The PDK used here is ASAP7 with modified .lib files: the timing, capacitance and power values were changed, while the .lef, .gds and wire RC files are unchanged. All results below are for the modified .lib, and differ from what the original PDK gives.

### config.mk
export PLATFORM = asap7
export DESIGN_NAME = seq_alu
export DESIGN_NICKNAME = d
export VERILOG_FILES = /design/src/rtl/alu_pkg.sv /design/src/rtl/seq_muldiv.sv /design/src/rtl/seq_alu.sv
export SDC_FILE = /design/constraint.sdc
export NUM_CORES = 2
export LEC_CHECK = 0
export BC_NLDM_LIB_FILES = /design/modified/asap7sc7p5t_AO_RVT_FF_nldm_211120.lib /design/modified/asap7sc7p5t_INVBUF_RVT_FF_nldm_220122.lib /design/modified/asap7sc7p5t_OA_RVT_FF_nldm_211120.lib /design/modified/asap7sc7p5t_SIMPLE_RVT_FF_nldm_211120.lib /design/modified/asap7sc7p5t_SEQ_RVT_FF_nldm_220123.lib
export BUFFER_PORTS_ARGS = -buffer_cell BUFx3_ASAP7_75t_R
export CORE_MARGIN = 1
export CORE_UTILIZATION = 47
export CORNER = BC
export DETAILED_ROUTE_END_ITERATION = 10
export PLACE_DENSITY_LB_ADDON = 0.1
export SLEW_MARGIN = 25
export SYNTH_ARGS = -nofsm -noshare
export SYNTH_HDL_FRONTEND = slang
export SYNTH_HIERARCHICAL = 1
export SYNTH_MINIMUM_KEEP_SIZE = 0
export SYNTH_SLANG_ARGS = --single-unit
### constraint.sdc
# times in ps, capacitances in fF
create_clock -name clock -period 490 [get_ports clock]
set_input_delay 24.5 -clock clock [delete_from_list [all_inputs] [get_ports clock]]
set_output_delay 24.5 -clock clock [all_outputs]
set_load 2 [all_outputs]
### src/rtl/alu_pkg.sv
// ---------------------------------------------------------------------------
// alu_pkg
// Shared definitions for the multi-cycle ALU: opcode encodings, the FSM state
// encoding and a helper that classifies the ops finishing in one cycle.
// No ports (package).
// ---------------------------------------------------------------------------
package alu_pkg;

  localparam logic [4:0] OP_AND  = 5'b00101;
  localparam logic [4:0] OP_OR   = 5'b00110;
  localparam logic [4:0] OP_ADD  = 5'b00011;
  localparam logic [4:0] OP_SUB  = 5'b00100;
  localparam logic [4:0] OP_SHR  = 5'b01001;
  localparam logic [4:0] OP_SHRA = 5'b01010;
  localparam logic [4:0] OP_SHL  = 5'b01011;
  localparam logic [4:0] OP_ROR  = 5'b01000;
  localparam logic [4:0] OP_ROL  = 5'b00111;
  localparam logic [4:0] OP_NEG  = 5'b10001;
  localparam logic [4:0] OP_NOT  = 5'b10010;
  localparam logic [4:0] OP_MUL  = 5'b10000;
  localparam logic [4:0] OP_DIV  = 5'b01111;

  typedef enum logic [2:0] {
    ST_IDLE = 3'd0,
    ST_MUL  = 3'd1,
    ST_DIV  = 3'd2,
    ST_DFIX = 3'd3,
    ST_DONE = 3'd4
  } state_t;

  function automatic logic is_single_cycle(input logic [4:0] op);
    case (op)
      OP_AND, OP_OR, OP_ADD, OP_SUB,
      OP_SHR, OP_SHRA, OP_SHL, OP_ROR, OP_ROL,
      OP_NEG, OP_NOT: return 1'b1;
      default:        return 1'b0;
    endcase
  endfunction

endpackage

### src/rtl/seq_muldiv.sv
// ---------------------------------------------------------------------------
// seq_muldiv
// Iterative datapath shared by MUL (radix-2 Booth) and DIV (restoring, on
// magnitudes, with a final sign fix). One step per clock for WIDTH clocks.
//
// Ports:
//   clock      in   system clock, rising edge
//   clear      in   asynchronous active-high reset
//   load       in   capture operands and start iterating
//   op_is_div  in   sampled with load: 1 = divide, 0 = multiply
//   A, B       in   operands (multiplicand/multiplier or dividend/divisor)
//   hi, lo     out  MUL: product halves, valid while fin=1 (value after the
//                   last step); DIV: remainder/quotient, valid once all steps
//                   are done (the cycle after fin)
//   fin        out  high during the cycle whose edge performs the last step
// ---------------------------------------------------------------------------
module seq_muldiv #(
  parameter int WIDTH = 32
) (
  input  logic             clock,
  input  logic             clear,
  input  logic             load,
  input  logic             op_is_div,
  input  logic [WIDTH-1:0] A,
  input  logic [WIDTH-1:0] B,
  output logic [WIDTH-1:0] hi,
  output logic [WIDTH-1:0] lo,
  output logic             fin
);

  localparam int CW = $clog2(WIDTH) + 1;
  localparam logic [CW-1:0] COUNT_INIT = CW'(WIDTH);
  localparam logic [CW-1:0] COUNT_ONE  = CW'(1);

  // acc/m carry an extra bit: Booth needs it when the multiplicand is the
  // most negative value, restoring division needs it as the borrow bit.
  logic [WIDTH:0]   acc_reg;
  logic [WIDTH:0]   m_reg;
  logic [WIDTH-1:0] q_reg;
  logic             qm1_reg;
  logic [CW-1:0]    count_reg;
  logic             div_reg;
  logic             sign_a_reg;
  logic             sign_b_reg;

  logic [WIDTH-1:0] abs_a, abs_b;
  assign abs_a = A[WIDTH-1] ? ('0 - A) : A;
  assign abs_b = B[WIDTH-1] ? ('0 - B) : B;

  // Booth step: add/sub on {Q0, q-1}, then arithmetic shift of {acc, Q, q-1}.
  logic [WIDTH:0]   booth_sum;
  logic [WIDTH:0]   mul_acc_next;
  logic [WIDTH-1:0] mul_q_next;

  always_comb begin
    booth_sum = acc_reg;
    case ({q_reg[0], qm1_reg})
      2'b01:   booth_sum = acc_reg + m_reg;
      2'b10:   booth_sum = acc_reg - m_reg;
      default: booth_sum = acc_reg;
    endcase
  end

  assign mul_acc_next = {booth_sum[WIDTH], booth_sum[WIDTH:1]};
  assign mul_q_next   = {booth_sum[0], q_reg[WIDTH-1:1]};

  // Restoring step: shift the dividend bit into the partial remainder and
  // keep the difference only when it did not borrow.
  logic [WIDTH:0]   r_shift;
  logic [WIDTH:0]   r_diff;
  logic [WIDTH:0]   div_acc_next;
  logic [WIDTH-1:0] div_q_next;

  assign r_shift      = {acc_reg[WIDTH-1:0], q_reg[WIDTH-1]};
  assign r_diff       = r_shift - m_reg;
  assign div_acc_next = r_diff[WIDTH] ? r_shift : r_diff;
  assign div_q_next   = {q_reg[WIDTH-2:0], ~r_diff[WIDTH]};

  always_ff @(posedge clock or posedge clear) begin
    if (clear) begin
      acc_reg    <= '0;
      m_reg      <= '0;
      q_reg      <= '0;
      qm1_reg    <= 1'b0;
      count_reg  <= '0;
      div_reg    <= 1'b0;
      sign_a_reg <= 1'b0;
      sign_b_reg <= 1'b0;
    end else if (load) begin
      acc_reg    <= '0;
      qm1_reg    <= 1'b0;
      count_reg  <= COUNT_INIT;
      div_reg    <= op_is_div;
      sign_a_reg <= A[WIDTH-1];
      sign_b_reg <= B[WIDTH-1];
      if (op_is_div) begin
        q_reg <= abs_a;
        m_reg <= {1'b0, abs_b};
      end else begin
        q_reg <= B;
        m_reg <= {A[WIDTH-1], A};
      end
    end else if (count_reg != '0) begin
      count_reg <= count_reg - COUNT_ONE;
      if (div_reg) begin
        acc_reg <= div_acc_next;
        q_reg   <= div_q_next;
      end else begin
        acc_reg <= mul_acc_next;
        q_reg   <= mul_q_next;
        qm1_reg <= q_reg[0];
      end
    end
  end

  assign fin = (count_reg == COUNT_ONE);

  // MUL exposes the post-step value so the caller can capture on the same
  // edge as the final step; DIV applies the sign fix to the settled registers.
  always_comb begin
    if (div_reg) begin
      hi = sign_a_reg ? ('0 - acc_reg[WIDTH-1:0]) : acc_reg[WIDTH-1:0];
      lo = (sign_a_reg ^ sign_b_reg) ? ('0 - q_reg) : q_reg;
    end else begin
      hi = mul_acc_next[WIDTH-1:0];
      lo = mul_q_next;
    end
  end

endmodule

### src/rtl/seq_alu.sv
// ---------------------------------------------------------------------------
// seq_alu
// Multi-cycle ALU with start/done handshake. Logic, add/sub, shift, rotate,
// negate and invert finish in one cycle; MUL and DIV iterate in seq_muldiv.
//
// Ports:
//   clock        in   system clock, rising edge
//   clear        in   asynchronous active-high reset
//   start        in   one-cycle request; opcode/A/B sampled on the same edge
//   opcode       in   operation select
//   A, B         in   operands; B[SHW-1:0] is the shift/rotate amount
//   busy         out  high while a MUL/DIV is iterating (MUL, DIV, DFIX)
//   done         out  one-cycle pulse; Zhigh/Zlow valid from this cycle
//   Zhigh        out  product high / remainder / 0
//   Zlow         out  product low / quotient / single-cycle result
//   div_by_zero  out  sticky until the next accepted start
//   illegal_op   out  sticky until the next accepted start
// ---------------------------------------------------------------------------
module seq_alu #(
  parameter int WIDTH = 32,
  parameter int SHW   = $clog2(WIDTH)
) (
  input  logic             clock,
  input  logic             clear,
  input  logic             start,
  input  logic [4:0]       opcode,
  input  logic [WIDTH-1:0] A,
  input  logic [WIDTH-1:0] B,
  output logic             busy,
  output logic             done,
  output logic [WIDTH-1:0] Zhigh,
  output logic [WIDTH-1:0] Zlow,
  output logic             div_by_zero,
  output logic             illegal_op
);

  import alu_pkg::*;

  state_t           state_reg;
  logic             busy_reg;
  logic             done_reg;
  logic [WIDTH-1:0] zhigh_reg;
  logic [WIDTH-1:0] zlow_reg;
  logic             dbz_reg;
  logic             ill_reg;

  // ---------------- single-cycle datapath ----------------
  logic [SHW-1:0]   amt;
  logic [WIDTH-1:0] ror_res;
  logic [WIDTH-1:0] rol_res;
  logic [WIDTH-1:0] alu_res;

  assign amt = B[SHW-1:0];

  // Rotates as per-bit muxes; the SHW-bit index arithmetic wraps, which is
  // exactly "amount modulo WIDTH".
  genvar gi;
  generate
    for (gi = 0; gi < WIDTH; gi++) begin : g_rot
      logic [SHW-1:0] ror_idx;
      logic [SHW-1:0] rol_idx;
      assign ror_idx     = SHW'(gi) + amt;
      assign rol_idx     = SHW'(gi) - amt;
      assign ror_res[gi] = A[ror_idx];
      assign rol_res[gi] = A[rol_idx];
    end
  endgenerate

  always_comb begin
    alu_res = '0;
    case (opcode)
      OP_AND:  alu_res = A & B;
      OP_OR:   alu_res = A | B;
      OP_ADD:  alu_res = A + B;
      OP_SUB:  alu_res = A - B;
      OP_SHR:  alu_res = A >> amt;
      OP_SHRA: alu_res = $signed(A) >>> amt;
      OP_SHL:  alu_res = A << amt;
      OP_ROR:  alu_res = ror_res;
      OP_ROL:  alu_res = rol_res;
      OP_NEG:  alu_res = '0 - A;
      OP_NOT:  alu_res = ~A;
      default: alu_res = '0;
    endcase
  end

  // ---------------- iterative datapath ----------------
  logic             md_load;
  logic [WIDTH-1:0] md_hi;
  logic [WIDTH-1:0] md_lo;
  logic             md_fin;

  // Divide-by-zero never enters the iterator; it is resolved in IDLE.
  assign md_load = (state_reg == ST_IDLE) && start &&
                   ((opcode == OP_MUL) || ((opcode == OP_DIV) && (B != '0)));

  seq_muldiv #(.WIDTH(WIDTH)) u_muldiv (
    .clock     (clock),
    .clear     (clear),
    .load      (md_load),
    .op_is_div (opcode == OP_DIV),
    .A         (A),
    .B         (B),
    .hi        (md_hi),
    .lo        (md_lo),
    .fin       (md_fin)
  );

  // ---------------- control FSM and output registers ----------------
  always_ff @(posedge clock or posedge clear) begin
    if (clear) begin
      state_reg <= ST_IDLE;
      busy_reg  <= 1'b0;
      done_reg  <= 1'b0;
      zhigh_reg <= '0;
      zlow_reg  <= '0;
      dbz_reg   <= 1'b0;
      ill_reg   <= 1'b0;
    end else begin
      done_reg <= 1'b0;
      case (state_reg)
        ST_IDLE: begin
          if (start) begin
            dbz_reg <= 1'b0;
            ill_reg <= 1'b0;
            if (is_single_cycle(opcode)) begin
              zlow_reg  <= alu_res;
              zhigh_reg <= '0;
              done_reg  <= 1'b1;
              state_reg <= ST_DONE;
            end else if (opcode == OP_MUL) begin
              busy_reg  <= 1'b1;
              state_reg <= ST_MUL;
            end else if (opcode == OP_DIV) begin
              if (B == '0) begin
                zlow_reg  <= '1;
                zhigh_reg <= A;
                dbz_reg   <= 1'b1;
                done_reg  <= 1'b1;
                state_reg <= ST_DONE;
              end else begin
                busy_reg  <= 1'b1;
                state_reg <= ST_DIV;
              end
            end else begin
              zlow_reg  <= '0;
              zhigh_reg <= '0;
              ill_reg   <= 1'b1;
              done_reg  <= 1'b1;
              state_reg <= ST_DONE;
            end
          end
        end
        ST_MUL: begin
          if (md_fin) begin
            zhigh_reg <= md_hi;
            zlow_reg  <= md_lo;
            busy_reg  <= 1'b0;
            done_reg  <= 1'b1;
            state_reg <= ST_DONE;
          end
        end
        ST_DIV: begin
          if (md_fin) state_reg <= ST_DFIX;
        end
        ST_DFIX: begin
          zhigh_reg <= md_hi;
          zlow_reg  <= md_lo;
          busy_reg  <= 1'b0;
          done_reg  <= 1'b1;
          state_reg <= ST_DONE;
        end
        ST_DONE: state_reg <= ST_IDLE;
        default: state_reg <= ST_IDLE;
      endcase
    end
  end

  assign busy        = busy_reg;
  assign done        = done_reg;
  assign Zhigh       = zhigh_reg;
  assign Zlow        = zlow_reg;
  assign div_by_zero = dbz_reg;
  assign illegal_op  = ill_reg;

endmodule

### asap7_excerpts/config.mk
# Excerpt of asap7/config.mk
# A value set with ?= is a default, which the design's own settings replace.
export DONT_USE_CELLS          = *x1p*_ASAP7* *xp*_ASAP7*
export DONT_USE_CELLS          += SDF* ICG*
export MIN_ROUTING_LAYER       ?= M2
export MIN_CLK_ROUTING_LAYER   ?= M4
export MAX_ROUTING_LAYER       ?= M7
### asap7_excerpts/tech.lef
# Excerpt of asap7/lef/asap7_tech_1x_201209.lef
LAYER M1
  TYPE ROUTING ;
  DIRECTION VERTICAL ;
  PITCH 0.036 ;
  WIDTH 0.018 ;
END M1
LAYER M2
  TYPE ROUTING ;
  DIRECTION HORIZONTAL ;
  WIDTH 0.018 ;
  PITCH 0.045 0.036 ;
END M2
LAYER M3
  TYPE ROUTING ;
  DIRECTION VERTICAL ;
  PITCH 0.036 ;
  WIDTH 0.018 ;
END M3
LAYER M4
  TYPE ROUTING ;
  DIRECTION HORIZONTAL ;
  PITCH 0.048 ;
  WIDTH 0.024 ;
END M4
LAYER M5
  TYPE ROUTING ;
  DIRECTION VERTICAL ;
  PITCH 0.048 ;
  WIDTH 0.024 ;
END M5
LAYER M6
  TYPE ROUTING ;
  DIRECTION HORIZONTAL ;
  PITCH 0.064 ;
  WIDTH 0.032 ;
END M6
LAYER M7
  TYPE ROUTING ;
  DIRECTION VERTICAL ;
  PITCH 0.064 ;
  WIDTH 0.032 ;
  TYPE ROUTING ;
  DIRECTION VERTICAL ;
END M7
# Excerpt of asap7/lef/asap7sc7p5t_28_R_1x_220121a.lef
SITE asap7sc7p5t
  CLASS CORE ;
  SIZE 0.054 BY 0.270 ;
END asap7sc7p5t
### asap7_excerpts/setRC.tcl
# Excerpt of asap7/setRC.tcl
# Resistance in kohm and capacitance in fF, per um of wire. Final timing uses extracted values instead.
set_layer_rc -layer M2 -resistance 4.62311E-02 -capacitance 1.84542E-01
set_layer_rc -layer M3 -resistance 3.63251E-02 -capacitance 1.53955E-01
set_layer_rc -layer M4 -resistance 2.03083E-02 -capacitance 1.89434E-01
set_layer_rc -layer M5 -resistance 1.93005E-02 -capacitance 1.71593E-01
set_layer_rc -layer M6 -resistance 1.18619E-02 -capacitance 1.76146E-01
set_layer_rc -layer M7 -resistance 1.25311E-02 -capacitance 1.47030E-01
set_wire_rc -signal -resistance 3.23151E-02 -capacitance 1.73323E-01
set_wire_rc -clock -resistance 5.13971E-02 -capacitance 1.44549E-01
### asap7_excerpts/modified/cells.lib
/* Modified .lib (not the original ASAP7 values) */
/* Excerpt of the modified library that the flow read. It holds, for a selection of cell families,
   the type with the most total area after synthesis. It also covers part of the worst setup path
   after layout. Some of that path's arcs have their delay table, with only the index points near
   the path's slews and loads. Of an arc's conditions, only those that set its delay on the path are
   kept. The other tables are samples, cut to their first index points. Units and nominal
   conditions, the same in each file, are given once. Everything else is left out. */
/* /design/modified/asap7sc7p5t_AO_RVT_FF_nldm_211120.lib (modified) */
library (asap7sc7p5t_AO_RVT_FF_nldm_211120) {
  delay_model : table_lookup;
  capacitive_load_unit (1,ff);
  leakage_power_unit : "1pW";
  time_unit : "1ps";
  voltage_unit : "1V";
  nom_voltage : 0.77;
  lu_table_template (delay_template_7x7_x1) {
    variable_1 : input_net_transition;
    variable_2 : total_output_net_capacitance;
  }
  power_lut_template (power_template_7x7_x1) {
    variable_1 : input_transition_time;
    variable_2 : total_output_net_capacitance;
  }
  cell (AO21x1_ASAP7_75t_R) {
    area : 0.08748;
    leakage_power () {
      value : 85.2957;
    }
    pin (Y) {
      direction : output;
      function : "(A1 * A2) + (B)";
      max_capacitance : 46.08;
      internal_power () {
        related_pin : "B";
        when : "(!A1 * !A2)";
        rise_power (power_template_7x7_x1) {
          index_1 ("5, 10, 20");
          index_2 ("0.72, 1.44");
          values ( \
            "0.0871941, 0.0912961", \
            "0.0830074, 0.0863828", \
            "0.080556, 0.0836157" \
          );
        }
      }
    }
    pin (A1) {
      direction : input;
      capacitance : 0.644808;
    }
    pin (A2) {
      direction : input;
      capacitance : 0.65954;
    }
    pin (B) {
      direction : input;
      capacitance : 0.659842;
    }
  }
  cell (AO221x1_ASAP7_75t_R) {
    area : 0.1458;
    pin (Y) {
      direction : output;
      function : "(A1 * A2) + (B1 * B2) + (C)";
      max_capacitance : 46.08;
      timing () {
        related_pin : "B1";
        timing_sense : positive_unate;
        timing_type : combinational;
        when : "(A1 * !A2 * B2 * !C)";
        cell_rise (delay_template_7x7_x1) {
          index_1 ("40, 80");
          index_2 ("0.72, 1.44, 2.88, 5.76");
          values ( \
            "20.109, 22.2202, 25.8678, 32.3573", \
            "24.4226, 26.6368, 30.3262, 36.8441" \
          );
        }
      }
    }
    pin (A1) {
      direction : input;
      capacitance : 0.545374;
    }
    pin (A2) {
      direction : input;
      capacitance : 0.50982;
    }
    pin (B1) {
      direction : input;
      capacitance : 0.593252;
    }
    pin (B2) {
      direction : input;
      capacitance : 0.559089;
    }
    pin (C) {
      direction : input;
      capacitance : 0.555788;
    }
  }
}
/* /design/modified/asap7sc7p5t_INVBUF_RVT_FF_nldm_220122.lib (modified) */
library (asap7sc7p5t_INVBUF_RVT_FF_nldm_211120) {
  lu_table_template (delay_template_7x7_x1) {
    variable_1 : input_net_transition;
    variable_2 : total_output_net_capacitance;
  }
  cell (BUFx2_ASAP7_75t_R) {
    area : 0.0729;
    leakage_power () {
      value : 151.343;
    }
    pin (Y) {
      direction : output;
      function : "A";
      max_capacitance : 92.16;
      timing () {
        related_pin : "A";
        timing_sense : positive_unate;
        timing_type : combinational;
        cell_rise (delay_template_7x7_x1) {
          index_1 ("5, 10, 20");
          index_2 ("1.44, 2.88");
          values ( \
            "11.1647, 13.1768", \
            "12.5062, 14.5133", \
            "14.8837, 16.8782" \
          );
        }
      }
    }
    pin (A) {
      direction : input;
      capacitance : 0.444322;
    }
  }
  cell (INVx1_ASAP7_75t_R) {
    area : 0.04374;
    leakage_power () {
      value : 67.8417;
    }
    pin (Y) {
      direction : output;
      function : "!A";
      max_capacitance : 46.08;
      timing () {
        related_pin : "A";
        timing_sense : negative_unate;
        timing_type : combinational;
        cell_rise (delay_template_7x7_x1) {
          index_1 ("5, 10, 20");
          index_2 ("0.72, 1.44, 2.88");
          values ( \
            "7.20728, 9.94776, 15.314", \
            "9.2583, 12.2814, 17.6235", \
            "12.1609, 16.1764, 22.504" \
          );
        }
      }
    }
    pin (A) {
      direction : input;
      capacitance : 0.629019;
    }
  }
}
/* /design/modified/asap7sc7p5t_OA_RVT_FF_nldm_211120.lib (modified) */
library (asap7sc7p5t_OA_RVT_FF_nldm_211120) {
  lu_table_template (delay_template_7x7_x1) {
    variable_1 : input_net_transition;
    variable_2 : total_output_net_capacitance;
  }
  cell (OA21x2_ASAP7_75t_R) {
    area : 0.10206;
    leakage_power () {
      value : 170.486;
    }
    pin (Y) {
      direction : output;
      function : "(A1 * B) + (A2 * B)";
      max_capacitance : 92.16;
      timing () {
        related_pin : "B";
        timing_sense : positive_unate;
        timing_type : combinational;
        when : "(A1 * !A2)";
        cell_rise (delay_template_7x7_x1) {
          index_1 ("5, 10");
          index_2 ("1.44, 2.88, 5.76");
          values ( \
            "17.8427, 20.6486, 25.4652", \
            "18.8526, 21.6568, 26.4737" \
          );
        }
      }
    }
    pin (A1) {
      direction : input;
      capacitance : 0.420483;
    }
    pin (A2) {
      direction : input;
      capacitance : 0.440973;
    }
    pin (B) {
      direction : input;
      capacitance : 0.432698;
    }
  }
}
/* /design/modified/asap7sc7p5t_SIMPLE_RVT_FF_nldm_211120.lib (modified) */
library (asap7sc7p5t_SIMPLE_RVT_FF_nldm_250407) {
  lu_table_template (delay_template_7x7) {
    variable_1 : input_net_transition;
    variable_2 : total_output_net_capacitance;
  }
  power_lut_template (power_template_7x7) {
    variable_1 : input_transition_time;
    variable_2 : total_output_net_capacitance;
  }
  cell (AND2x2_ASAP7_75t_R) {
    area : 0.08748;
    cell_leakage_power : 149.879;
    leakage_power () {
      value : 149.879;
    }
    pin (Y) {
      direction : output;
      function : "(A * B)";
      max_capacitance : 92.16;
    }
    pin (A) {
      direction : input;
      capacitance : 0.582493;
    }
    pin (B) {
      direction : input;
      capacitance : 0.594321;
    }
  }
  cell (AND4x1_ASAP7_75t_R) {
    area : 0.10206;
    pin (Y) {
      direction : output;
      function : "(A * B * C * D)";
      max_capacitance : 46.08;
      timing () {
        related_pin : "A";
        timing_sense : positive_unate;
        timing_type : combinational;
        cell_rise (delay_template_7x7) {
          index_1 ("20, 40, 80");
          index_2 ("5.76, 11.52");
          values ( \
            "35.3805, 49.5183", \
            "39.1276, 53.3261", \
            "44.0374, 58.5593" \
          );
        }
      }
    }
    pin (A) {
      direction : input;
      capacitance : 0.677318;
    }
    pin (B) {
      direction : input;
      capacitance : 0.632275;
    }
    pin (C) {
      direction : input;
      capacitance : 0.630474;
    }
    pin (D) {
      direction : input;
      capacitance : 0.648958;
    }
  }
  cell (MAJx2_ASAP7_75t_R) {
    area : 0.13122;
    cell_leakage_power : 182.689;
    leakage_power () {
      value : 182.689;
    }
    pin (Y) {
      direction : output;
      function : "(A * B) + (A * C) + (B * C)";
      max_capacitance : 92.16;
      timing () {
        related_pin : "A";
        timing_sense : positive_unate;
        timing_type : combinational;
        cell_rise (delay_template_7x7) {
          index_1 ("5, 10, 20");
          index_2 ("1.44, 2.88");
          values ( \
            "16.4109, 18.9499", \
            "17.8372, 20.3722", \
            "20.6586, 23.1861" \
          );
        }
      }
    }
    pin (A) {
      direction : input;
      capacitance : 0.554475;
    }
    pin (B) {
      direction : input;
      capacitance : 1.05059;
    }
    pin (C) {
      direction : input;
      capacitance : 0.90473;
    }
  }
  cell (NAND2x1_ASAP7_75t_R) {
    area : 0.08748;
    cell_leakage_power : 116.106;
    leakage_power () {
      value : 116.106;
    }
    pin (Y) {
      direction : output;
      function : "(!A) + (!B)";
      max_capacitance : 46.08;
      timing () {
        related_pin : "A";
        timing_sense : negative_unate;
        timing_type : combinational;
        cell_rise (delay_template_7x7) {
          index_1 ("5, 10, 20");
          index_2 ("0.72, 1.44, 2.88");
          values ( \
            "6.20395, 7.80576, 10.9194", \
            "7.51518, 9.12656, 12.2614", \
            "9.83544, 11.7527, 15.0112" \
          );
        }
      }
    }
    pin (A) {
      direction : input;
      capacitance : 0.938713;
    }
    pin (B) {
      direction : input;
      capacitance : 0.940078;
    }
  }
  cell (NOR2x1_ASAP7_75t_R) {
    area : 0.08748;
    cell_leakage_power : 99.5442;
    leakage_power () {
      value : 99.5442;
    }
    pin (Y) {
      direction : output;
      function : "(!A * !B)";
      max_capacitance : 46.08;
      timing () {
        related_pin : "A";
        timing_sense : negative_unate;
        timing_type : combinational;
        cell_rise (delay_template_7x7) {
          index_1 ("5, 10, 20");
          index_2 ("0.72, 1.44");
          values ( \
            "6.86443, 8.7756", \
            "8.09743, 10.0696", \
            "9.68593, 12.0373" \
          );
        }
      }
    }
    pin (A) {
      direction : input;
      capacitance : 1.12212;
    }
    pin (B) {
      direction : input;
      capacitance : 1.13732;
    }
  }
  cell (OR3x1_ASAP7_75t_R) {
    area : 0.08748;
    cell_leakage_power : 114.307;
    leakage_power () {
      value : 114.307;
    }
    pin (Y) {
      direction : output;
      function : "(A) + (B) + (C)";
      max_capacitance : 46.08;
      timing () {
        related_pin : "A";
        timing_sense : positive_unate;
        timing_type : combinational;
        cell_rise (delay_template_7x7) {
          index_1 ("5, 10, 20");
          index_2 ("0.72, 1.44, 2.88");
          values ( \
            "8.58756, 10.3768, 13.7306", \
            "9.79729, 11.5888, 14.949", \
            "11.4497, 13.267, 16.6732" \
          );
        }
      }
    }
    pin (A) {
      direction : input;
      capacitance : 0.627547;
    }
    pin (B) {
      direction : input;
      capacitance : 0.58866;
    }
    pin (C) {
      direction : input;
      capacitance : 0.620417;
    }
  }
  cell (TIEHIx1_ASAP7_75t_R) {
    area : 0.04374;
    cell_leakage_power : 1.29727;
    leakage_power () {
      value : 1.29727;
    }
    pin (H) {
      direction : output;
      function : "1";
    }
  }
  cell (XNOR2x2_ASAP7_75t_R) {
    area : 0.16038;
    cell_leakage_power : 270.139;
    leakage_power () {
      value : 270.139;
    }
    pin (Y) {
      direction : output;
      function : "(A * B) + (!A * !B)";
      max_capacitance : 92.16;
      timing () {
        related_pin : "A";
        timing_sense : negative_unate;
        timing_type : combinational;
        when : "!B";
        cell_fall (delay_template_7x7) {
          index_1 ("10, 20");
          index_2 ("1.44, 2.88");
          values ( \
            "33.0822, 36.3804", \
            "36.1388, 39.4225" \
          );
        }
      }
      internal_power () {
        related_pin : "B";
        rise_power (power_template_7x7) {
          index_1 ("5, 10");
          index_2 ("1.44, 2.88, 5.76");
          values ( \
            "0.960945, 0.97611, 0.98898", \
            "0.951765, 0.966023, 0.97968" \
          );
        }
      }
    }
    pin (A) {
      direction : input;
      capacitance : 1.12553;
    }
    pin (B) {
      direction : input;
      capacitance : 1.05491;
    }
  }
}
/* /design/modified/asap7sc7p5t_SEQ_RVT_FF_nldm_220123.lib (modified) */
library (asap7sc7p5t_SEQ_RVT_FF_nldm_220123) {
  lu_table_template (delay_template_7x7) {
    variable_1 : input_net_transition;
    variable_2 : total_output_net_capacitance;
  }
  power_lut_template (passive_power_template_7x1) {
    variable_1 : input_transition_time;
  }
  cell (DFFASRHQNx1_ASAP7_75t_R) {
    area : 0.37908;
    leakage_power () {
      value : 270.753;
    }
    pin (QN) {
      direction : output;
      function : "IQN";
      max_capacitance : 46.08;
      timing () {
        related_pin : "CLK";
        timing_sense : non_unate;
        timing_type : rising_edge;
        cell_rise (delay_template_7x7) {
          index_1 ("5, 10");
          index_2 ("2.88, 5.76, 11.52");
          values ( \
            "39.3596, 47.5859, 61.5794", \
            "40.6584, 48.883, 62.908" \
          );
        }
      }
    }
    pin (CLK) {
      direction : input;
      capacitance : 0.372332;
      internal_power () {
        when : "(!D * !RESETN * !SETN * !QN)";
        rise_power (passive_power_template_7x1) {
          index_1 ("5, 10, 20");
          values ( \
            "0.31443, 0.30988, 0.305474" \
          );
        }
      }
    }
    pin (D) {
      direction : input;
      capacitance : 0.461337;
    }
    pin (RESETN) {
      direction : input;
      capacitance : 0.594153;
    }
    pin (SETN) {
      direction : input;
      capacitance : 0.8617;
    }
    ff (IQN,IQNN) {
      clear : "!SETN";
      clocked_on : "CLK";
      next_state : "!D";
      preset : "!RESETN";
    }
  }
}
The following results are with the modified .lib, not the original.
# Word level (Yosys, flattened, before mapping)
# Memory sizes are Yosys's and may differ from the RTL's.
# Cells that the tools add are included.
[classes]
n_addsub = 73
n_lt_le_gt_ge = 64
eq_ne = 28
shifts = 3
muxes = 194
bitwise = 5
n_reduce_logical = 15
[op_table]
columns = ["cell", "count"]
rows = [
  ["two-way mux 32 bit", 22],
  ["less-than comparator 5 x 6 -> 1 bit (second input constant)", 64],
  ["case mux 32 bit (11 select lines)", 1],
  ["binary-select mux 1 bit (select 5 bit)", 64],
  ["case mux 32 bit (3 select lines)", 2],
  ["two-way mux 33 bit", 5],
  ["subtractor 1 x 32 -> 32 bit (first input constant)", 4],
  ["two-way mux 1 bit", 87],
  ["adder 5 bit (first input constant)", 16],
  ["subtractor 5 bit (first input constant)", 16],
  ["case mux 33 bit (2 select lines)", 1],
  ["subtractor 33 bit", 2],
  ["adder 4 x 5 -> 5 bit (first input constant)", 8],
  ["subtractor 4 x 5 -> 5 bit (first input constant)", 8],
  ["adder 33 bit", 1],
  ["adder 32 bit", 1],
  ["bitwise AND 32 bit", 1],
  ["logical NOT 32 bit", 1],
  ["inverter 32 bit", 1],
  ["OR 32 bit", 1],
  ["nonzero test 32 bit", 1],
  ["<< shifter 32 x 5 -> 32 bit", 1],
  [">> shifter 32 x 5 -> 32 bit", 1],
  [">>> shifter 32 x 5 -> 32 bit", 1],
  ["other kinds (38)", 72],
]
[totals]
register_bits = 179
rom_bits = 32
out_inout_bits = 68
wordCells = 398
memories = 1
[memory_table]
columns = ["memory", "words", "word_bits", "read_ports", "rd_clocked_by_memory_dff", "wr", "line_no", "rtl"]
rows = [
  ["(no name shown)", 32, 1, 1, 0, 0, "alu_pkg.sv:32", "case (op)"],
]

# Longest topological paths before layout
[depth]
word_depth = 7
depth_mapped = 22
ltp_nobuf = 19

# Modules after synthesis
# Netlist, hierarchy kept.
[by_module_without_submodules]
columns = ["module", "instances", "cells_each", "area_each_um2", "seq_area_each_um2"]
rows = [
  ["seq_alu", 1, 2582, 274.906, 26.915],
  ["seq_muldiv", 1, 2185, 256.739, 40.941],
]

# Worst setup path after synthesis
# Ideal clock, no wire load.
[synth_timing]
kind = "reg-to-reg"
start = "register u_muldiv.q_reg[0]"
end = "register zhigh_reg[29], in the netlist Zhigh[29]"
arrival_ps = 453.7
required_ps = 477.7
setup_slack_ps = 24.0
path_stages_with_launch = 23
path_buffers = 3
period_less_slack_ps = 466.0
path_cell_list = "DFFASRHQNx1 -> INVx1 -> BUFx2 -> BUFx2 -> AO21x1 -> XNOR2x2 -> FAx1 -> AND2x2 -> OA211x2 -> AO211x2 -> AO32x1 -> AO221x1 -> AOI21x1 -> AO221x1 -> AO21x1 -> AO21x1 -> XNOR2x2 -> AND2x2 -> XNOR2x2 -> AO21x1 -> AO221x1 -> OA21x2 -> BUFx2"
[synth_between]
elab_chain_len = 5
word_cells_on_any_way = 6
[synth_rtl]
columns = ["item", "line_no", "rtl"]
rows = [
  ["start, declared", "seq_muldiv.sv:39", "logic [WIDTH-1:0] q_reg;"],
  ["start signal, assigned", "seq_muldiv.sv:97", "q_reg <= abs_a;"],
  ["start signal, assigned", "seq_muldiv.sv:107", "q_reg <= div_q_next;"],
  ["start signal, assigned", "seq_muldiv.sv:110", "q_reg <= mul_q_next;"],
  ["== test 2 bit or == test 2 x 1 -> 1 bit (tied branches)", "seq_muldiv.sv:57", "case ({q_reg[0], qm1_reg})"],
  ["case mux 33 bit (2 select lines) (*)", "seq_muldiv.sv:57", ""],
  ["two-way mux 32 bit (*)", "seq_muldiv.sv:121", "if (div_reg) begin"],
  ["named net md_hi[29]", "seq_alu.sv:89", "logic [WIDTH-1:0] md_hi;"],
  ["two-way mux 32 bit", "seq_alu.sv:155", "if (md_fin) begin"],
  ["case mux 32 bit (3 select lines) (*)", "seq_alu.sv:121", "case (state_reg)"],
  ["end signal, assigned", "seq_alu.sv:156", "zhigh_reg <= md_hi;"],
  ["end signal, assigned", "seq_alu.sv:167", "zhigh_reg <= md_hi;"],
  ["end, declared", "seq_alu.sv:42", "logic [WIDTH-1:0] zhigh_reg;"],
]
# Mark *: on every way through the listed nets, which the timed path passes. The rest lies on a longest branch. The select of a mux whose other input is x is not followed.
# A chain may end at the register's enable or synchronous reset.

# Final worst setup path
[layout_timing]
start = "register u_muldiv.m_reg[0]"
end = "register zhigh_reg[26], in the netlist Zhigh[26]"
[layout_between]
elab_chain_len = 5
word_cells_on_any_way = 6
[layout_rtl]
columns = ["item", "line_no", "rtl"]
rows = [
  ["start, declared", "seq_muldiv.sv:38", "logic [WIDTH:0] m_reg;"],
  ["start signal, assigned", "seq_muldiv.sv:98", "m_reg <= {1'b0, abs_b};"],
  ["start signal, assigned", "seq_muldiv.sv:101", "m_reg <= {A[WIDTH-1], A};"],
  ["subtractor 33 bit or adder 33 bit (tied branches)", "seq_muldiv.sv:59, seq_muldiv.sv:58", ""],
  ["case mux 33 bit (2 select lines) (*)", "seq_muldiv.sv:57", ""],
  ["two-way mux 32 bit (*)", "seq_muldiv.sv:121", ""],
  ["named net md_hi[26]", "seq_alu.sv:89", ""],
  ["two-way mux 32 bit", "seq_alu.sv:155", ""],
  ["case mux 32 bit (3 select lines) (*)", "seq_alu.sv:121", ""],
]
# Marked as above.

# Cells and area after synthesis, for the excerpt's cell types
[synth_cells_by_type]
columns = ["cell", "count", "total_area_um2"]
rows = [
  ["DFFASRHQNx1", 179, 67.855],
  ["XNOR2x2", 321, 51.482],
  ["AO21x1", 510, 44.615],
  ["BUFx2", 487, 35.502],
  ["AND2x2", 398, 34.817],
  ["OA21x2", 298, 30.414],
  ["NAND2x1", 256, 22.395],
  ["AO221x1", 135, 19.683],
  ["OR3x1", 222, 19.421],
  ["NOR2x1", 162, 14.172],
  ["INVx1", 297, 12.991],
  ["AND4x1", 67, 6.838],
  ["MAJx2", 51, 6.692],
  ["TIEHIx1", 2, 0.087],
  ["types not in the excerpt (35)", 1382, 164.681],
  ["total", 4767, 531.645],
]

# Worst setup path after layout, arc by arc
# Loads are pin plus wire capacitance. Wire resistance can move a delay away from a plain table lookup.
[layout_path_start]
kind = "reg-to-reg"
launch_clock_arrival_ps = 56.9
[layout_arcs]
columns = ["cell", "arc", "edge_in_out", "input_wire_delay_ps", "input_transition_ps", "load_fF", "cell_delay_ps", "out_arrival_ps"]
rows = [
  ["DFFASRHQNx1", "CLK->QN", "rise->rise", 0.0, 9.2, 7.50, 52.6, 109.5],
  ["AND4x1", "A->Y", "rise->rise", 0.7, 47.3, 10.21, 49.4, 159.6],
  ["AND3x1", "A->Y", "rise->rise", 3.6, 64.7, 9.69, 46.4, 209.6],
  ["AO221x1", "B1->Y", "rise->rise", 1.6, 59.4, 1.97, 25.7, 236.9],
  ["AND2x2", "B->Y", "rise->rise", 0.1, 14.4, 2.51, 17.2, 254.2],
  ["XNOR2x2", "B->Y", "rise->fall", 0.2, 10.9, 6.36, 42.8, 297.2],
  ["OA31x2", "A3->Y", "fall->fall", 0.3, 28.2, 3.38, 27.9, 325.3],
  ["NAND2x1", "A->Y", "fall->rise", 0.3, 16.4, 0.53, 8.5, 334.1],
  ["OA22x2", "B1->Y", "rise->rise", 0.0, 8.6, 0.63, 17.7, 351.9],
  ["AND2x2", "B->Y", "rise->rise", 0.0, 7.0, 2.47, 15.2, 367.2],
  ["XNOR2x2", "A->Y", "rise->fall", 0.4, 10.7, 0.96, 32.2, 399.7],
  ["AND2x2", "B->Y", "fall->fall", 0.1, 9.3, 1.36, 13.8, 413.6],
  ["XNOR2x2", "B->Y", "fall->rise", 0.2, 10.1, 2.06, 29.1, 442.9],
  ["AO21x1", "A2->Y", "rise->rise", 0.1, 14.6, 0.60, 11.5, 454.5],
  ["AO221x1", "A1->Y", "rise->rise", 0.0, 7.2, 0.55, 15.9, 470.4],
  ["OA21x2", "B->Y", "rise->rise", 0.0, 8.9, 0.53, 16.9, 487.3],
]
[layout_path_end]
arrival_ps = 487.3
required_ps = 526.8
setup_slack_ps = 39.5

The following results are with the modified .lib, not the original.
==> results.json <==
{
  "tns_ps": 0,
  "synth_compound_area_share_pct": 36.7,
  "start_kind": "register",
  "setup_ws_ps": 39.5,
  "crit_type": "register to register",
  "slew-limit-headroom_pct": 29.0,
  "outcome": "completed",
  "worstSetupEndpointType": "register",
  "fillers": 6454,
  "fin_crit_sh_pct": 91.9,
  "cts_hold_buf": 8,
  "ys_seq_area_share_pct": 12.8,
  "grt_max_degree": 113,
  "finalSetupViolations": 0,
  "finalWirelength_mm": 20.0,
  "ctsResizeCount": 0,
  "drv_slew": 0,
  "p_comb_share_pct": 80.3,
  "required_ps": 527,
  "grt_pass1_wl_mm": 27.4,
  "synthSimpleGateAreaFrac_pct": 28.1,
  "synth_adder_area_share_pct": 1.41,
  "avgSynthCellArea_um2": 0.112,
  "die_area_um2": 1270,
  "area_delta_synth_final_pct": 1.82,
  "rsz0062_at_grt": "false",
  "detail_route.first_pass.iterations": 5,
  "post-route-util_pct": 48.1,
  "cp_max_fo": 10,
  "ys_types": 49,
  "clkLatencyLatePin_ps": 59,
  "post-route-drc-count": 0,
  "final_cells": 5036,
  "gp_congestion": 0.684,
  "hp-class": "input port to register",
  "synth_comb_area_leader": "compound AO/OA/AOI/OAI gates",
  "period_minus_slack_ps": 450,
  "grt_overflow": 0,
  "coreArea_um2": 1120,
  "tightest_slew_ps": 227,
  "pwr-share-clk_pct": 5.8,
  "p_leak_nw": 547,
  "synthCells": 4767,
  "power.density_nw_per_um2": 17800,
  "num_io_pins": 140,
  "io_buffer_count": 139,
  "grt_pass1_vias": 39400,
  "synth_seq_cells": 179,
  "clk_pin_slew_ps": 10,
  "critical_path.slowest_cell": "DFFASRHQNx1",
  "antennaDiodeCount": 0,
  "power_frac_seq_pct": 13.9,
  "via_per_inst": 9.67,
  "dp_cells": 4995,
  "drt_iter0_drc": 1521,
  "fin_nets": 4788,
  "drt.antenna.violating_nets": 0,
  "yosysWarnings": 33,
  "syn_area_um2": 532,
  "floorplan.initialDensity_pct": 47.3,
  "cp_cell_sequence": "AND4x1, AND3x1, AO221x1, AND2x2, XNOR2x2, OA31x2, NAND2x1, OA22x2, AND2x2, XNOR2x2, AND2x2, XNOR2x2, AO21x1, AO221x1, OA21x2",
  "drive_gt1_share_pct": 40.6,
  "arrival_ps": 487,
  "wl_per_cell_um": 3.96,
  "cts_setup_buffers": 0,
  "cpPeakStageDelay_ps": 53,
  "maxCapViolCount": 0,
  "htreeDepth": 4,
  "cts_root_buffer": "BUFx8",
  "power.internal_w": 0.00487,
  "die_h_um": 35.6,
  "num_vias": 48700,
  "hold_viol_final": 0,
  "rows": 124,
  "peakVddDrop_v": 0.00710,
  "clock.fmax_mhz": 2220,
  "hpwl_mm": 15.5,
  "clock-sinks": 179,
  "fin_skew_ps": 11.1,
  "cts_buffer_depth": 2,
  "power_switching_w": 0.00475,
  "pre_cts_slack_ps": 55.4,
  "die_x_um": 35.6,
  "grt.total_usage_pct": 18.2,
  "sw_frac_of_total_pct": 49.4,
  "synth_xor_area_share_pct": 11.5,
  "cts_tree": "done",
  "numCtsBuffers": 17
}
-- synthesized netlist by cell type (all sizes together) --
library cell | number | area [µm²]
OR3 | 230 | 20.4
AO31 | 10 | 2.33
TIEHI | 2 | 0.0875
AO222 | 3 | 0.525
OA31 | 14 | 3.06
OR5 | 31 | 3.62
FA | 4 | 0.816
AOI221 | 10 | 2.04
NOR3 | 20 | 3.21
OA33 | 5 | 0.729
AO211 | 10 | 2.33
DFFASRHQN | 179 | 67.9
AO22 | 39 | 5.12
AND3 | 196 | 17.1
AND4 | 67 | 6.84
OR4 | 54 | 5.53
BUF | 508 | 37.7
OA21 | 298 | 30.4
OAI22 | 28 | 4.08
XNOR2 | 324 | 52.0
AOI22 | 6 | 0.875
AO32 | 44 | 5.13
OA221 | 2 | 0.467
NAND2 | 256 | 22.4
AOI211 | 48 | 8.40
AND2 | 400 | 35.1
AO221 | 135 | 19.7
OAI21 | 167 | 19.5
AOI21 | 121 | 14.1
AND5 | 22 | 2.74
OA222 | 1 | 0.175
OA22 | 13 | 1.90
AO21 | 510 | 44.6
OR2 | 168 | 14.7
XOR2 | 57 | 9.16
NAND3 | 21 | 3.37
MAJ | 51 | 6.69
NOR2 | 162 | 14.2
INV | 297 | 13.0
OA211 | 254 | 29.6
-- cell type report --
type	instances	area [µm²]	area share, %
Multi-Input combinational cell	3781	413	76.3
Clock inverter	12	1.34	0.248
Clock buffer	20	5.79	1.07
Tie cell	179	7.83	1.45
Inverter	297	13.2	2.43
Sequential cell	179	67.9	12.5
Timing Repair Buffer	257	23.3	4.30
Tap cell	311	9.07	1.68
-- power by group through the flow --
| stage | Clock [W] | Sequential (W) | Combinational (W) |
|---|---|---|---|
| after detailed placement | 0 | 0.00134 | 0.00762 |
| after global placement | 0 | 0.00134 | 0.00760 |
| after floorplan | 0 | 0.00103 | 0.00693 |
| after global routing | 0.000581 | 0.00135 | 0.00801 |
| final | 0.000558 | 0.00134 | 0.00773 |
| after CTS | 0.000563 | 0.00133 | 0.00764 |
-- cells in the final DEF (no fill, tap or decap), types with 31 or more instances in the layout --
master / netlist / layout
AOI21x1: 121 / 121
MAJx2: 51 / 51
AO221x1: 135 / 135
AND4x1: 67 / 67
OR5x1: 31 / 31
OR2x2: 168 / 168
AO22x1: 39 / 39
DFFASRHQNx1: 179 / 179
AO32x1: 44 / 44
XNOR2x2: 321 / 321
TIEHIx1: 2 / 179
OAI21x1: 167 / 167
NOR2x1: 162 / 162
AND2x2: 398 / 398
OR4x1: 53 / 53
XOR2x2: 56 / 56
OA21x2: 298 / 298
OA211x2: 254 / 254
AND3x1: 196 / 195
INVx1: 297 / 287
BUFx3: 14 / 236
NAND2x1: 256 / 256
AO21x1: 510 / 510
AOI211x1: 48 / 48
OR3x1: 222 / 222
-- cells by family after synthesis --
group | Yosys count
buf+inv | 805
other cells | 2
simple gates | 1627
flops | 179
xor+xnor | 381
compound gates | 1718
fa+ha+maj | 55
-- critical path, delay by kind of cell (launching register included) --
kind	cells	cell delay (ps)
simple gates	6	151
compound gates	6	115
flops	1	53
xor+xnor	3	104
-- routing by layer --
metal	routed length, µm	global-route usage (%)
M2	6920	41.2
M3	9380	35.9
M4	2950	7.21
M5	678	4.10
M6	21	0.167
M7	10	0.0874
-- stage by stage --
step,power [W],cell area [µm²],hold WS (ps)
floorplan,0.00796,539,27.7
global placement,0.00894,533,32.0
detailed placement,0.00895,533,32.6
CTS,0.00953,541,0.221
global route,0.00994,541,6.41
finish,0.00963,541,5.59
-- path summary, 6_finish.rpt --
path	start	endpoint	slack [ps]	depth (start not counted)
min reg2reg	Zlow[7]	Zlow[7]	33	1
min	A[3]	u_muldiv/m_reg[3]	6	4
max in group asynchronous	clear	u_muldiv/q_reg[24]	373	5
max reg2reg	u_muldiv/m_reg[0]	Zhigh[26]	40	15
min in group asynchronous	clear	u_muldiv/acc_reg[16]	8	4
max	u_muldiv/m_reg[0]	Zhigh[26]	40	15
No activity file was read; power rests on OpenSTA's default activity.
